## src/rtl/reg_serial_loader.sv

```systemverilog
// Serial write-frame loader: shifts in address then data (MSB first) and drives a
// shared data bus plus a one-hot clock-enable. Optional parity bit: REG_SERIAL_LOADER_PARITY_EN.
module reg_serial_loader #(
  parameter int WIDTH  = 8,
  parameter int DEPTH  = 8,
  parameter int ADDR_W = 3
) (
  input  logic             clk,
  input  logic             clr,
  input  logic             ser_start,
  input  logic             ser_valid,
  input  logic             ser_bit,
  input  logic             err_clr,
  output logic             busy,
  output logic [WIDTH-1:0] d_bus,
  output logic [DEPTH-1:0] clk_enable,
  output logic             done,
  output logic             err
);

  localparam int SH_W = (WIDTH > ADDR_W) ? WIDTH : ADDR_W;
  localparam int CW   = $clog2(SH_W + 1);
  localparam logic [CW-1:0]   ADDR_LAST = CW'(ADDR_W - 1);
  localparam logic [CW-1:0]   DATA_LAST = CW'(WIDTH - 1);
  localparam logic [ADDR_W:0] DEPTH_L   = (ADDR_W + 1)'(DEPTH);

  typedef enum logic [2:0] {
    S_IDLE,
    S_ADDR,
    S_DATA,
`ifdef REG_SERIAL_LOADER_PARITY_EN
    S_PAR,
`endif
    S_COMMIT
  } state_t;

  state_t              r_state, w_state_nxt;
  logic [CW-1:0]       r_cnt, w_cnt_nxt;
  logic [SH_W-1:0]     r_shift, w_shift_nxt, w_shifted;
  logic [ADDR_W-1:0]   r_addr, w_addr_nxt;
  logic [WIDTH-1:0]    w_word;
  logic [DEPTH-1:0]    w_onehot;
  logic                w_enter_commit, w_in_range, w_write, w_err_set;
`ifdef REG_SERIAL_LOADER_PARITY_EN
  logic                r_par, w_par_nxt;
`endif

  assign w_shifted  = SH_W'({r_shift, ser_bit});
  assign w_in_range = {1'b0, r_addr} < DEPTH_L;
  assign w_onehot   = DEPTH'(1) << r_addr;
  assign w_write    = w_enter_commit && w_in_range;

  // NOTE: every signal gets a default before the case so no path leaves one unassigned (no latches).
  always_comb begin
    w_state_nxt    = r_state;
    w_cnt_nxt      = r_cnt;
    w_shift_nxt    = r_shift;
    w_addr_nxt     = r_addr;
    w_word         = w_shifted[WIDTH-1:0];
    w_enter_commit = 1'b0;
    w_err_set      = 1'b0;
`ifdef REG_SERIAL_LOADER_PARITY_EN
    w_par_nxt      = r_par;
`endif

    // Any start strobe begins a fresh frame with cleared counters.
    if (ser_start) begin
      w_state_nxt = S_ADDR;
      w_cnt_nxt   = '0;
      w_shift_nxt = '0;
`ifdef REG_SERIAL_LOADER_PARITY_EN
      w_par_nxt   = 1'b0;
`endif
    end

    case (r_state)
      S_IDLE: ;
      S_ADDR, S_DATA: begin
        if (ser_start) begin
          w_err_set = 1'b1;
        end else if (ser_valid) begin
          w_shift_nxt = w_shifted;
          w_cnt_nxt   = r_cnt + CW'(1);
`ifdef REG_SERIAL_LOADER_PARITY_EN
          w_par_nxt   = r_par ^ ser_bit;
`endif
          if (r_state == S_ADDR && r_cnt == ADDR_LAST) begin
            w_addr_nxt  = w_shifted[ADDR_W-1:0];
            w_cnt_nxt   = '0;
            w_state_nxt = S_DATA;
          end else if (r_state == S_DATA && r_cnt == DATA_LAST) begin
            w_cnt_nxt   = '0;
`ifdef REG_SERIAL_LOADER_PARITY_EN
            w_state_nxt = S_PAR;
`else
            w_state_nxt    = S_COMMIT;
            w_enter_commit = 1'b1;
`endif
          end
        end
      end
`ifdef REG_SERIAL_LOADER_PARITY_EN
      S_PAR: begin
        if (ser_start) begin
          w_err_set = 1'b1;
        end else if (ser_valid) begin
          w_word = r_shift[WIDTH-1:0];
          if (ser_bit == r_par) begin
            w_state_nxt    = S_COMMIT;
            w_enter_commit = 1'b1;
          end else begin
            w_state_nxt = S_IDLE;
            w_err_set   = 1'b1;
          end
        end
      end
`endif
      S_COMMIT: begin
        if (!ser_start) w_state_nxt = S_IDLE;
      end
      default: w_state_nxt = S_IDLE;
    endcase

    if (w_enter_commit && !w_in_range) w_err_set = 1'b1;
  end

  // NOTE: sequential state uses non-blocking assignments so all registers update from pre-edge values.
  always_ff @(posedge clk or negedge clr) begin
    if (!clr) begin
      r_state    <= S_IDLE;
      r_cnt      <= '0;
      r_shift    <= '0;
      r_addr     <= '0;
      d_bus      <= '0;
      clk_enable <= '0;
      done       <= 1'b0;
      err        <= 1'b0;
      busy       <= 1'b0;
`ifdef REG_SERIAL_LOADER_PARITY_EN
      r_par      <= 1'b0;
`endif
    end else begin
      r_state    <= w_state_nxt;
      r_cnt      <= w_cnt_nxt;
      r_shift    <= w_shift_nxt;
      r_addr     <= w_addr_nxt;
      clk_enable <= w_write ? w_onehot : '0;
      done       <= w_write;
      busy       <= (w_state_nxt != S_IDLE);
      if (w_write) d_bus <= w_word;
      // A new error wins over a simultaneous clear.
      if (w_err_set)    err <= 1'b1;
      else if (err_clr) err <= 1'b0;
`ifdef REG_SERIAL_LOADER_PARITY_EN
      r_par      <= w_par_nxt;
`endif
    end
  end

endmodule

```

## config.mk

```make
export PLATFORM = asap7
export DESIGN_NAME = reg_serial_loader
export DESIGN_NICKNAME = d
export VERILOG_FILES = /design/src/rtl/reg_serial_loader.sv
export SDC_FILE = /design/constraint.sdc
export NUM_CORES = 1
export LEC_CHECK = 0
export BUFFER_PORTS_ARGS = -buffer_cell BUFx2_ASAP7_75t_R
export CORE_ASPECT_RATIO = 1.5
export CORE_UTILIZATION = 64
export CORNER = TC
export CTS_BUF_LIST = BUFx4_ASAP7_75t_R BUFx8_ASAP7_75t_R
export DETAILED_ROUTE_END_ITERATION = 12
export GPL_TIMING_DRIVEN = 0
export PLACE_DENSITY = 0.86
export SETUP_SLACK_MARGIN = 30.0
export SYNTH_ARGS = -nofsm -noshare
export SYNTH_HDL_FRONTEND = slang
export SYNTH_SLANG_ARGS = --single-unit
```

## constraint.sdc

```tcl
# times in ps, capacitances in fF
create_clock -name clk -period 415 [get_ports clk]
set_clock_uncertainty 10 [all_clocks]
set_input_delay 62.25 -clock clk [delete_from_list [all_inputs] [get_ports clk]]
set_output_delay 62.25 -clock clk [all_outputs]
set_load 0.5 [all_outputs]
```

=== Yosys cells after proc, flatten, opt, wreduce, memory -nomap -nowiden ===
Cells that the tools add are included.

* Register bits after elaboration: 37
* Bits in latches: 0
* Bits in writable memories: 0
* Bits in read-only memories: 0
* Output and inout port bits: 19
* Logic and storage cells: 51
* Memories kept: 0

* Add/sub/neg operators: 1
* Multipliers: 0
* Div/mod/pow operators: 0
* $lt $le $gt $ge: 0
* Eq/ne operators: 5
* Shift operators: 1
* Mux-type cells: 27
* Bitwise gates (word level): 1
* Reductions and logical operators: 7

{| class="wikitable"
|+ Operator list
! kind !! number
|-
| 8-bit two-way mux || 5
|-
| 4-bit two-way mux || 6
|-
| 3-bit two-way mux || 6
|-
| 1-bit two-way mux || 9
|-
| 3-bit case mux with 3 select lines || 1
|-
| 1-bit by 3-bit left shift with 8-bit output, first input constant || 1
|-
| 3-bit by 2-bit == test with 1-bit output, second input constant || 2
|-
| 4-bit by 1-bit adder with 4-bit output, second input constant || 1
|-
| 4-bit by 2-bit == test with 1-bit output, second input constant || 1
|-
| 4-bit by 3-bit == test with 1-bit output, second input constant || 1
|-
| 4-bit AND reduction || 1
|-
| 3-bit by 1-bit == test with 1-bit output, second input constant || 1
|-
| 3-bit zero test || 1
|-
| 3-bit nonzero test || 1
|-
| 1-bit logical AND || 2
|-
| 2-bit nonzero test || 1
|-
| 2-bit OR reduction || 1
|-
| 1-bit inverter || 1
|}

=== Logic depth before layout (Yosys ltp) ===
Gate-level depths: netlist (run 1).

* Depth in word-level cells: 8
* Depth in mapped cells: 8
* Gate-level depth less buffers: 6

=== Least setup slack after synthesis (run 1) ===
No wires, ideal clock.

* Path type: reg2reg
* Start: register r_cnt[0]
* End: register clk_enable[0]
* Data arrival time: 262.4 ps
* Data required time: 385.2 ps
* Setup slack: 122.8 ps
* Stages on the path, launching flop included: 8
* Period minus slack after synthesis: 292.2 ps
* Cells stage by stage: DFFASRHQNx1 BUFx6f OR3x1 OR5x1 AO211x2 INVx6 AND2x4 AND3x2

* Longest elaborated chain between the ends: 8
* Elaborated cells on any way between the ends: 10
* Those cells by class: eq/ne (2); mux (6); reduce/logical (2)

{| class="wikitable"
|+ RTL lines
! what !! line !! RTL
|-
| from (decl) || 38 || <nowiki>logic [CW-1:0] r_cnt, w_cnt_nxt;</nowiki>
|-
| from (signal assigned) || 144 || <nowiki>r_cnt <= w_cnt_nxt;</nowiki>
|-
| 4-bit by 3-bit == test with 1-bit output || 91 || <nowiki>end else if (r_state == S_DATA && r_cnt == DATA_LAST) begin</nowiki>
|-
| 1-bit logical AND || 91 ||
|-
| 1-bit two-way mux || 91 ||
|-
| 1-bit two-way mux * || 87 || <nowiki>if (r_state == S_ADDR && r_cnt == ADDR_LAST) begin</nowiki>
|-
| 1-bit two-way mux * || 81 || <nowiki>end else if (ser_valid) begin</nowiki>
|-
| 1-bit two-way mux * || 79 || <nowiki>if (ser_start) begin</nowiki>
|-
| 1-bit two-way mux * || 76 || <nowiki>case (r_state)</nowiki>
|-
| 8-bit two-way mux * || 147 || <nowiki>clk_enable <= w_write ? w_onehot : '0;</nowiki>
|-
| to (signal assigned) || 147 ||
|-
| to (decl) || 16 || <nowiki>output logic [DEPTH-1:0] clk_enable,</nowiki>
|}

Every way passes the cells marked *; elsewhere a longest branch is shown, timed or not.
A chain may end at the register's enable or synchronous reset.

=== Worst setup path in the final report (run 1) ===
* Start: register r_state[0]
* End: register d_bus[6]

* Longest elaborated chain between the ends: 7
* Elaborated cells on any way between the ends: 10
* Those cells by class: eq/ne (2); mux (5); reduce/logical (3)

{| class="wikitable"
|+ RTL lines
! what !! line !! RTL
|-
| from (decl) || 37 || <nowiki>state_t r_state, w_state_nxt;</nowiki>
|-
| from (signal assigned) || 143 || <nowiki>r_state <= w_state_nxt;</nowiki>
|-
| 3-bit by 2-bit == test with 1-bit output || 76, 91 ||
|-
| 1-bit logical AND || 91 ||
|-
| 1-bit two-way mux || 91 ||
|-
| 1-bit two-way mux || 87 ||
|-
| 1-bit two-way mux || 81 ||
|-
| 1-bit two-way mux || 79 ||
|-
| 1-bit two-way mux * || 76 ||
|-
| net w_enter_commit || 43 || <nowiki>logic w_enter_commit, w_in_range, w_write, w_err_set;</nowiki>
|-
| to (signal assigned) || 150 || <nowiki>if (w_write) d_bus <= w_word;</nowiki>
|-
| to (decl) || 15 || <nowiki>output logic [WIDTH-1:0] d_bus,</nowiki>
|}

The timed path passes the listed nets; every way through them passes the cells marked *.

==> results of run 1 <==
## synthesized netlist by cell type (3+ instances only)
| cell | instances |
|---|---|
| DFFASRHQNx1 | 35 |
| INVx1 | 35 |
| NAND2x1 | 15 |
| AO21x1 | 9 |
| OA21x2 | 9 |
| OA211x2 | 8 |
| AND2x2 | 5 |
| BUFx2 | 5 |
| AND3x2 | 4 |
| AND4x1 | 4 |
| AOI21x1 | 4 |
| OR3x1 | 4 |
| AND3x1 | 3 |
| NOR2x1 | 3 |
## final timing paths
| kind | start | endpoint | cells after the start |
|---|---|---|---|
| worst min register to register | r_shift[4] | d_bus[5] | 2 |
| worst min-delay path | ser_start | r_cnt[3] | 2 |
| min in group asynchronous | clr | r_shift[5] | 1 |
| worst max register to register | r_state[0] | d_bus[6] | 8 |
| max in group asynchronous | clr | busy | 1 |
| worst max-delay path | r_state[0] | d_bus[6] | 8 |
## stage by stage
stage / power, mW / setup WS [ps] / util / area [um^2]
final: 0.187 / 105 / 0.812 / 29.4
after global routing: 0.193 / 97.1 / 0.812 / 29.4
after CTS: 0.187 / 106 / 0.812 / 29.4
after detailed placement: 0.134 / 110 / 0.795 / 28.8
after global placement: 0.133 / 114 / 0.795 / 28.8
after floorplan: 0.126 / 123 / - / 25.5
## worst max-delay path, stage by stage (launching register included)
cell	delay [ps]
DFFASRHQNx1	74
INVx1	24
AND4x1	32
BUFx2	30
AO211x2	46
INVx6	18
BUFx12f	23
NAND2x1	10
OA21x2	23
## per-layer routing
layer  share of wire  global-route usage  vias to the layer above  wire, um
M1                 -                   -                      595         -
M2              0.33               0.140                      840       122
M3              0.57               0.169                       68       212
M4             0.072              0.0292                       20        27
M5             0.029              0.0253                        0        11
M6                 0                   0                        0         0
M7                 0                   0                        -         0
## sequential cells by signal (all words and copies together) (netlist names)
register / cells
r_state: 2
clk_enable: 8
r_shift: 7
err: 1
r_addr: 3
r_cnt: 4
busy: 1
done: 1
d_bus: 8
## report_power, final
| part | leakage (nW) | internal (mW) | switching (mW) |
|---|---|---|---|
| logic | 15.2 | 0.0197 | 0.0292 |
| registers | 5.38 | 0.0772 | 0.00700 |
| clock network | 0.716 | 0.0260 | 0.0279 |
| total | 21.2 | 0.123 | 0.0640 |
## area by class of cell
cell class | instances | area share
plain buffers | 7 | 0.0263
clock buffers | 6 | 0.0208
inverters | 36 | 0.0561
multi-input cells | 80 | 0.283
flip-flops and latches | 35 | 0.451
well taps | 54 | 0.0536
tie cells | 35 | 0.0521
repair buffers | 23 | 0.0570
## cell families after synthesis
logic type	share of synthesized area
simple gates	0.174
compound gates	0.158
other cells	0.00182
flops	0.552
buf+inv	0.101
xor+xnor	0.0133
==> results.py, run 1 <==
metrics = {
    "grt": {
        "grt_overflow_total": 0,
        "grt_pass1_wl_um": 637,
        "grtUsageTotal": 0.0750,
        "grt_max_degree": 36,
        "grt_pass1_vias": 1478,
    },
    "drt": {
        "viasPerCell": 5.52,
        "drc": 0,
        "ant_nets": 0,
        "routedWlPerCell_um": 1.35,
        "route.vias.total": 1523,
        "totalWireLength_um": 373,
        "first_pass_iters": 2,
        "drt_iter0_markers": 30,
    },
    "logic_synthesis": {
        "ys_ff_latch": 35,
        "async_flop_share": 1.00,
        "yosysSeqAreaShare": 0.552,
        "synth_top_area_cell": "DFFASRHQNx1",
        "syn_inst": 159,
        "ys_warn_count": 1,
        "ys_top_cells_by_area": "DFFASRHQNx1 (55%), INVx1 (6.4%), NAND2x1 (5.5%)",
        "avgSynthCellArea_um2": 0.151,
        "yosys.area.top_type_share": 0.552,
        "ys_dominant_reg_cell": "DFFASRHQNx1",
        "synth_cell_type_count": 29,
        "syn-cell-area_um2": 24.0,
    },
    "final_layout": {
        "drive_gt1_frac": 0.315,
        "multi_input_area_um2": 8.31,
        "regArea_um2": 13.3,
        "nFillCells": 186,
        "final_cells": 276,
        "diodes": 0,
        "syn_to_final_growth_pct": 22.3,
        "fin_nets": 229,
        "final_cell_mix": "INVx1 (35), DFFASRHQNx1 (35), TIEHIx1 (35)",
    },
    "placement": {
        "numPlacedInstances": 270,
        "place_hpwl_um": 287,
        "portBuffers": 23,
        "routabilityCongestion": 0.551,
    },
    "clocking": {
        "cts.path.max_buffers": 2,
        "clk_pin_slew_ps": 19,
        "cts_resized": 0,
        "cts_buffers": 5,
        "cts_max_level": 2,
        "cts_tree": "done",
        "cts_setup_buffers": 0,
        "root_buffer": "BUFx4",
        "cts.sinks": 35,
        "cts_hold_buf": 0,
        "clock_latency_ps": 53,
    },
    "floorplan": {
        "dieArea_um2": 66.6,
        "die_h_um": 9.51,
        "ios": 25,
        "rows": 27,
        "die_w_um": 7.00,
        "core_um2": 36.2,
        "initial_core_util": 0.664,
    },
    "timing": {
        "whs_ps": 18.7,
        "rsz0062_at_grt": "false",
        "hold_violations": 0,
        "tns_ps": 0,
        "relSlewSlack": 0.536,
        "setup_viol": 0,
        "tightestPinTransition_ps": 148,
        "period_minus_slack_ps": 310,
        "clock.fmax_mhz": 3220,
        "period_share": 0.747,
        "slew_violations": 0,
    },
    "critical_path": {
        "critPathRequiredTime_ps": 442,
        "cp-end-kind": "flop",
        "worstSetupStartpointType": "flop",
        "crit_fanout": 10,
        "worstPathArrival_ps": 337,
        "reg2reg_slack_ps": 105,
        "crit_type": "flop to flop",
    },
    "power": {
        "ir_drop_mv": 2.81,
        "power_density_nw_per_um2": 6360,
        "leakagePower_nw": 21.2,
    },
    "flow_run": {
        "drv.max_cap_violation_count": 0,
    },
    "worst_hold_path": {
        "min_path_type": "input port to flop",
    },
    "run_status": {
        "status": "finished clean",
    },
}
(Power assumes the default switching activity.)
==> inputs of run 2 (changes only) <==
- ABC_AREA: default -> 1
- CORE_UTILIZATION: 64 -> 54
- PLACE_DENSITY: 0.86 -> 0.76
- clock period: 415 -> 270 ps (I/O delays scaled with it)
==> run 2 against run 1 <==
The run now ends with hold timing unresolved. Sequential power increased by 57%. Synthesized cell count increased by 15%. Worst setup slack got worse by 94 ps. Maximum frequency increased by 20%. Register-to-register slack got worse by 94 ps. Critical endpoint is now r_cnt[2]. Highest routed layer unchanged.
==> results.py, run 2 <==
metrics = {
    "critical_path": {
        "cp-end-kind": "flop",
        "worstPathArrival_ps": 287,
        "critPathRequiredTime_ps": 298,
        "crit_type": "flop to flop",
        "crit_fanout": 4,
        "timing.rr.start": "r_state[1]",
        "r2r_cells": 9,
        "r2r-end": "r_cnt[2]",
        "reg2reg_slack_ps": 10,
        "worstSetupStartpointType": "flop",
    },
    "logic_synthesis": {
        "synth_top_area_cell": "DFFASRHQNx1",
        "yosys.area.top_type_share": 0.504,
        "ys_warn_count": 1,
        "ys_ff_latch": 35,
        "synth_most_common_cell": "INVx1",
        "syn-cell-area_um2": 26.3,
        "yosysSeqAreaShare": 0.504,
        "ys_top_cells_by_count": "INVx1 (39), DFFASRHQNx1 (35), NAND2x1 (27), NOR2x1 (20), AO21x1 (12)",
        "ys_dominant_reg_cell": "DFFASRHQNx1",
        "synth_cell_type_count": 20,
        "async_flop_share": 1.00,
        "syn_inst": 183,
        "avgSynthCellArea_um2": 0.144,
        "ys_top_cells_by_area": "DFFASRHQNx1 (50%), NAND2x1 (9.0%), NOR2x1 (6.7%)",
    },
    "timing": {
        "slew_violations": 0,
        "tightestPinTransition_ps": 154,
        "hold_violations": 5,
        "rsz0062_at_grt": "true",
        "period_minus_slack_ps": 260,
        "period_share": 0.961,
        "clock.fmax_mhz": 3850,
        "whs_ps": -3.45,
        "setup_viol": 0,
        "relSlewSlack": 0.518,
    },
    "grt": {
        "grt_pass1_wl_um": 744,
        "grtUsageTotal": 0.0720,
        "grt_max_degree": 36,
        "grt_pass1_vias": 1659,
        "grt_overflow_total": 0,
    },
    "clocking": {
        "root_buffer": "BUFx4",
        "cts_max_level": 2,
        "cts.path.max_buffers": 2,
        "cts_tree": "done",
        "clock_latency_ps": 55,
        "clk_pin_slew_ps": 21,
        "cts_buffers": 5,
        "cts.sinks": 35,
    },
    "final_layout": {
        "drive_gt1_frac": 0.358,
        "syn_to_final_growth_pct": 37.1,
        "final_cell_mix": "INVx1 (38), DFFASRHQNx1 (35), TIEHIx1 (35)",
        "reg_top3": "clk_enable (8), d_bus (8), r_shift (7)",
        "fin_util": 0.760,
        "final_common_cell": "INVx1",
        "fin_nets": 284,
        "nFillCells": 250,
        "diodes": 0,
    },
    "run_status": {
        "status": "finished with violations",
        "violations": "hold timing",
    },
    "drt": {
        "totalWireLength_um": 436,
        "drc": 0,
        "route.vias.total": 1769,
        "viasPerCell": 5.19,
        "drt_iter0_markers": 55,
        "first_pass_iters": 2,
        "routedWlPerCell_um": 1.28,
        "ant_nets": 0,
    },
    "power": {
        "swShare": 0.355,
        "pwr-share-comb": 0.289,
        "p_int_uw": 221,
        "p_sw_uw": 122,
        "leakagePower_nw": 28.0,
        "share_clk_of_total_power": 0.327,
        "power_density_nw_per_um2": 9510,
        "ir_drop_mv": 5.12,
        "power_uw": 343,
        "pwr-share-seq": 0.384,
    },
    "floorplan": {
        "initial_core_util": 0.554,
        "die_w_um": 7.70,
        "ios": 25,
        "core_um2": 47.5,
        "rows": 31,
        "die_h_um": 10.5,
        "dieArea_um2": 81.2,
    },
    "placement": {
        "place_hpwl_um": 289,
        "portBuffers": 24,
        "routabilityCongestion": 0.508,
    },
    "worst_hold_path": {
        "min_path_type": "input port to asynchronous set/reset pin",
    },
    "flow_run": {
        "drv.max_cap_violation_count": 0,
    },
}
## run 2: cell count changes in the layout (fill, tap and decap cells not counted), sizes merged, moves of 7 or more
cell,previous run,this run
INV,36,43
AND3,7,0
NOR2,3,24
OAI21,0,9
OA211,8,0
BUF,36,65
AOI21,4,11
OA21,9,2
NAND2,16,35
## run 2: metal layers
metal / share of wire / track usage / routed length [um]
M2: 0.31 / 0.147 / 137
M3: 0.54 / 0.149 / 236
M4: 0.10 / 0.0241 / 45
M5: 0.041 / 0.0301 / 18
M6: 0 / 0 / 0
M7: 0 / 0 / 0
## run 2: layout make-up
class                   instances  area (um^2)  share of cell area
plain buffers                   3        0.481              0.0133
clock buffers                   8        0.962              0.0267
inverters                      43         2.03              0.0562
multi-input cells             101         11.2               0.311
flip-flops and latches         35         13.3               0.368
well taps                      62         1.81              0.0501
tie cells                      35         1.53              0.0425
repair buffers                 54         4.75               0.132
## run 2: what timing repair did
action                                  4_1_cts  5_1_grt
setup buffers                                18        9
hold buffers                                  2        0
endpoints found under the hold margin         2        0
resized for setup                             6       15
endpoints found under the setup margin       33       32
pin swaps                                     4       13
cloned                                        0        1
## run 2: cells by family after synthesis
group / Yosys count / share of synthesized area
compound gates: 36 / 0.150
buf+inv: 46 / 0.0892
flops: 35 / 0.504
other cells: 1 / 0.00166
simple gates: 65 / 0.254
## run 2: per-stage QoR
stage | setup slack [ps] | area [um^2] | setup TNS (ps) | cells
floorplan | -18.6 | 27.9 | -153 | 217
global placement | -37.6 | 31.4 | -491 | 303
detailed placement | -40.2 | 31.4 | -533 | 303
CTS | 16.3 | 34.5 | 0 | 331
global route | 6.54 | 36.1 | 0 | 341
finish | 10.5 | 36.1 | 0 | 341
## run 2: worst max-delay path: stages (launching register included)
cell and delay [ps]:
DFFASRHQNx1 67, BUFx3 26, BUFx6f 16, NAND2x2 12, AOI21x1 17, BUFx3 26, BUFx6f 18, INVx5 8
OA21x2 20, AND2x2 19
## run 2: power groups by stage
stage                     sequential [mW]  combinational [mW]  clock (mW)
final                               0.132              0.0991       0.112
after global routing                0.133               0.104       0.119
after detailed placement            0.137              0.0731           0
after global placement              0.137              0.0720           0
after CTS                           0.132              0.0893       0.114
after floorplan                     0.135              0.0624           0
## run 2: worst max path at each step
stage | end | depth (start not counted) | startpoint | slack [ps]
after floorplan | busy | 8 | r_cnt[0] | -19
after global placement | busy | 8 | r_cnt[0] | -38
after detailed placement | busy | 8 | r_cnt[0] | -40
after CTS | busy | 8 | r_state[0] | 16
after global routing | r_cnt[2] | 9 | r_state[1] | 7
final | r_cnt[2] | 9 | r_state[1] | 10
==> inputs of run 3 (changes only) <==
- ABC_AREA: 1 -> default
- CORE_UTILIZATION: 54 -> 53
==> run 3 against run 2 <==
The flow finishes with violations (hold timing, setup timing). Final cell count fell by 13%. Design area fell by 12%. Sequential share of layout area rose by 5.3 points. First-iteration DRC count fell by 22%. Critical endpoint is now clk_enable[1]. Highest routed layer unchanged.
==> results.py, run 3 (synthesized netlist as in run 1, its figures left out) <==
metrics = {
    "run_status": {
        "status": "finished with violations",
        "violations": "hold timing, setup timing",
    },
    "floorplan": {
        "rows": 30,
        "die_w_um": 7.50,
        "ios": 25,
        "initial_core_util": 0.544,
        "die_h_um": 10.2,
        "dieArea_um2": 76.9,
        "core_um2": 44.2,
    },
    "timing": {
        "hold_violations": 2,
        "slew_violations": 0,
        "whs_ps": -0.272,
        "setup_ws_ps": -14.5,
        "rsz0062_at_grt": "true",
        "clock.fmax_mhz": 3510,
        "tightestPinTransition_ps": 148,
        "period_share": 1.05,
        "setup_viol": 16,
        "relSlewSlack": 0.537,
        "period_minus_slack_ps": 285,
    },
    "power": {
        "ir_drop_mv": 5.47,
        "power_density_nw_per_um2": 9990,
        "leakagePower_nw": 24.5,
    },
    "critical_path": {
        "cp_top_family": "simple AND/OR/NAND/NOR gates",
        "critPathRequiredTime_ps": 297,
        "crit_type": "flop to flop",
        "cp-endpoint": "clk_enable[1]",
        "crit_cells": 7,
        "r2r-end": "clk_enable[1]",
        "cp-end-kind": "flop",
        "cp_cell_sequence": "BUFx6f, OR3x1, OR5x1, AO211x2, INVx6, AND2x4, AND3x2",
        "r2r_cells": 7,
        "crit_fanout": 7,
        "reg2reg_slack_ps": -15,
        "path_buf_inv": 2,
        "timing.rr.start": "r_cnt[0]",
        "critPathLaunch": "r_cnt[0]",
        "worstPathArrival_ps": 312,
        "critPathSlowestCell": "DFFASRHQNx1",
        "max_stage_delay_ps": 63,
        "worstSetupStartpointType": "flop",
    },
    "drt": {
        "drt_iter0_markers": 43,
        "routedWlPerCell_um": 1.36,
        "route.vias.total": 1598,
        "ant_nets": 0,
        "first_pass_iters": 3,
        "drc": 0,
        "m4_length_um": 30,
        "totalWireLength_um": 405,
        "drt-m2-wl_um": 119,
        "viasPerCell": 5.36,
        "wl_m3_um": 240,
    },
    "clocking": {
        "cts.path.max_buffers": 2,
        "cts_max_level": 2,
        "cts.sinks": 35,
        "root_buffer": "BUFx4",
        "cts_buffers": 5,
        "clock_latency_ps": 54,
        "clk_pin_slew_ps": 21,
        "cts_tree": "done",
    },
    "final_layout": {
        "final_cells": 298,
        "drive_gt1_frac": 0.374,
        "fin_nets": 244,
        "diodes": 0,
        "final_cell_mix": "DFFASRHQNx1 (35), TIEHIx1 (35), INVx1 (34)",
        "reg_top3": "clk_enable (8), d_bus (8), r_shift (7)",
        "syn_to_final_growth_pct": 31.2,
    },
    "placement": {
        "portBuffers": 23,
        "numPlacedInstances": 276,
        "routabilityCongestion": 0.479,
        "place_hpwl_um": 287,
    },
    "worst_hold_path": {
        "min_path_type": "input port to asynchronous set/reset pin",
    },
    "grt": {
        "grt_max_degree": 36,
        "grt_pass1_wl_um": 640,
        "grtUsageTotal": 0.0665,
        "grt_overflow_total": 0,
        "grt_pass1_vias": 1529,
    },
    "flow_run": {
        "drv.max_cap_violation_count": 0,
    },
}
## run 3: repair_timing
item | 4_1_cts | 5_1_grt
hold buffers | 2 | 1
gates resized for setup | 8 | 5
setup buffers | 8 | 3
hold endpoints to repair | 4 | 1
pin swaps | 7 | 6
endpoints found under the setup margin | 31 | 29
cloned | 0 | 1
## run 3: cell type report
type / instances / area, um^2
clock buffers: 6 / 0.685
multi-input cells: 80 / 8.43
plain buffers: 7 / 0.977
fillers: 224 / 12.6
tie cells: 35 / 1.53
inverters: 36 / 1.66
clock inverters: 1 / 0.0583
flip-flops and latches: 35 / 13.3
repair buffers: 38 / 3.19
well taps: 60 / 1.75
## run 3: how the worst min path moves through the flow
stage | startpoint | endpoint | slack, ps | depth (start not counted)
after floorplan | clr | busy | 9 | 0
after global placement | ser_start | r_cnt[1] | 55 | 2
after detailed placement | ser_start | r_cnt[3] | 56 | 2
after CTS | clr | r_state[0] | 1 | 1
after global routing | clr | r_state[1] | 3 | 1
final | clr | r_state[0] | -0.3 | 1
## run 3: through the flow
| stage | setup TNS (ps) | util | total power, mW | worst slack (ps) | cell area, um^2 |
|---|---|---|---|---|---|
| CTS | -106 | 0.698 | 0.308 | -12.9 | 30.8 |
| finish | -115 | 0.714 | 0.315 | -14.5 | 31.6 |
| floorplan | -107 | - | 0.194 | -15.3 | 25.5 |
| global route | -199 | 0.714 | 0.326 | -19.0 | 31.6 |
| detailed placement | -270 | 0.656 | 0.207 | -25.5 | 29.0 |
| global placement | -221 | 0.656 | 0.205 | -22.6 | 29.0 |
## run 3: routing by layer
metal  vias up  GRT usage  part of all wire
M1         626          -                 -
M7           -          0                 0
M6           0          0                 0
M5           0     0.0278             0.037
M2         873      0.108              0.29
M3          82      0.159              0.59
M4          17     0.0263             0.074
## run 3: report_power, final
group          internal (mW)  total [mW]  switching (mW)
Combinational         0.0430      0.0913          0.0483
Sequential             0.118       0.129          0.0110
Clock                 0.0468      0.0943          0.0476
Total                  0.208       0.315           0.107
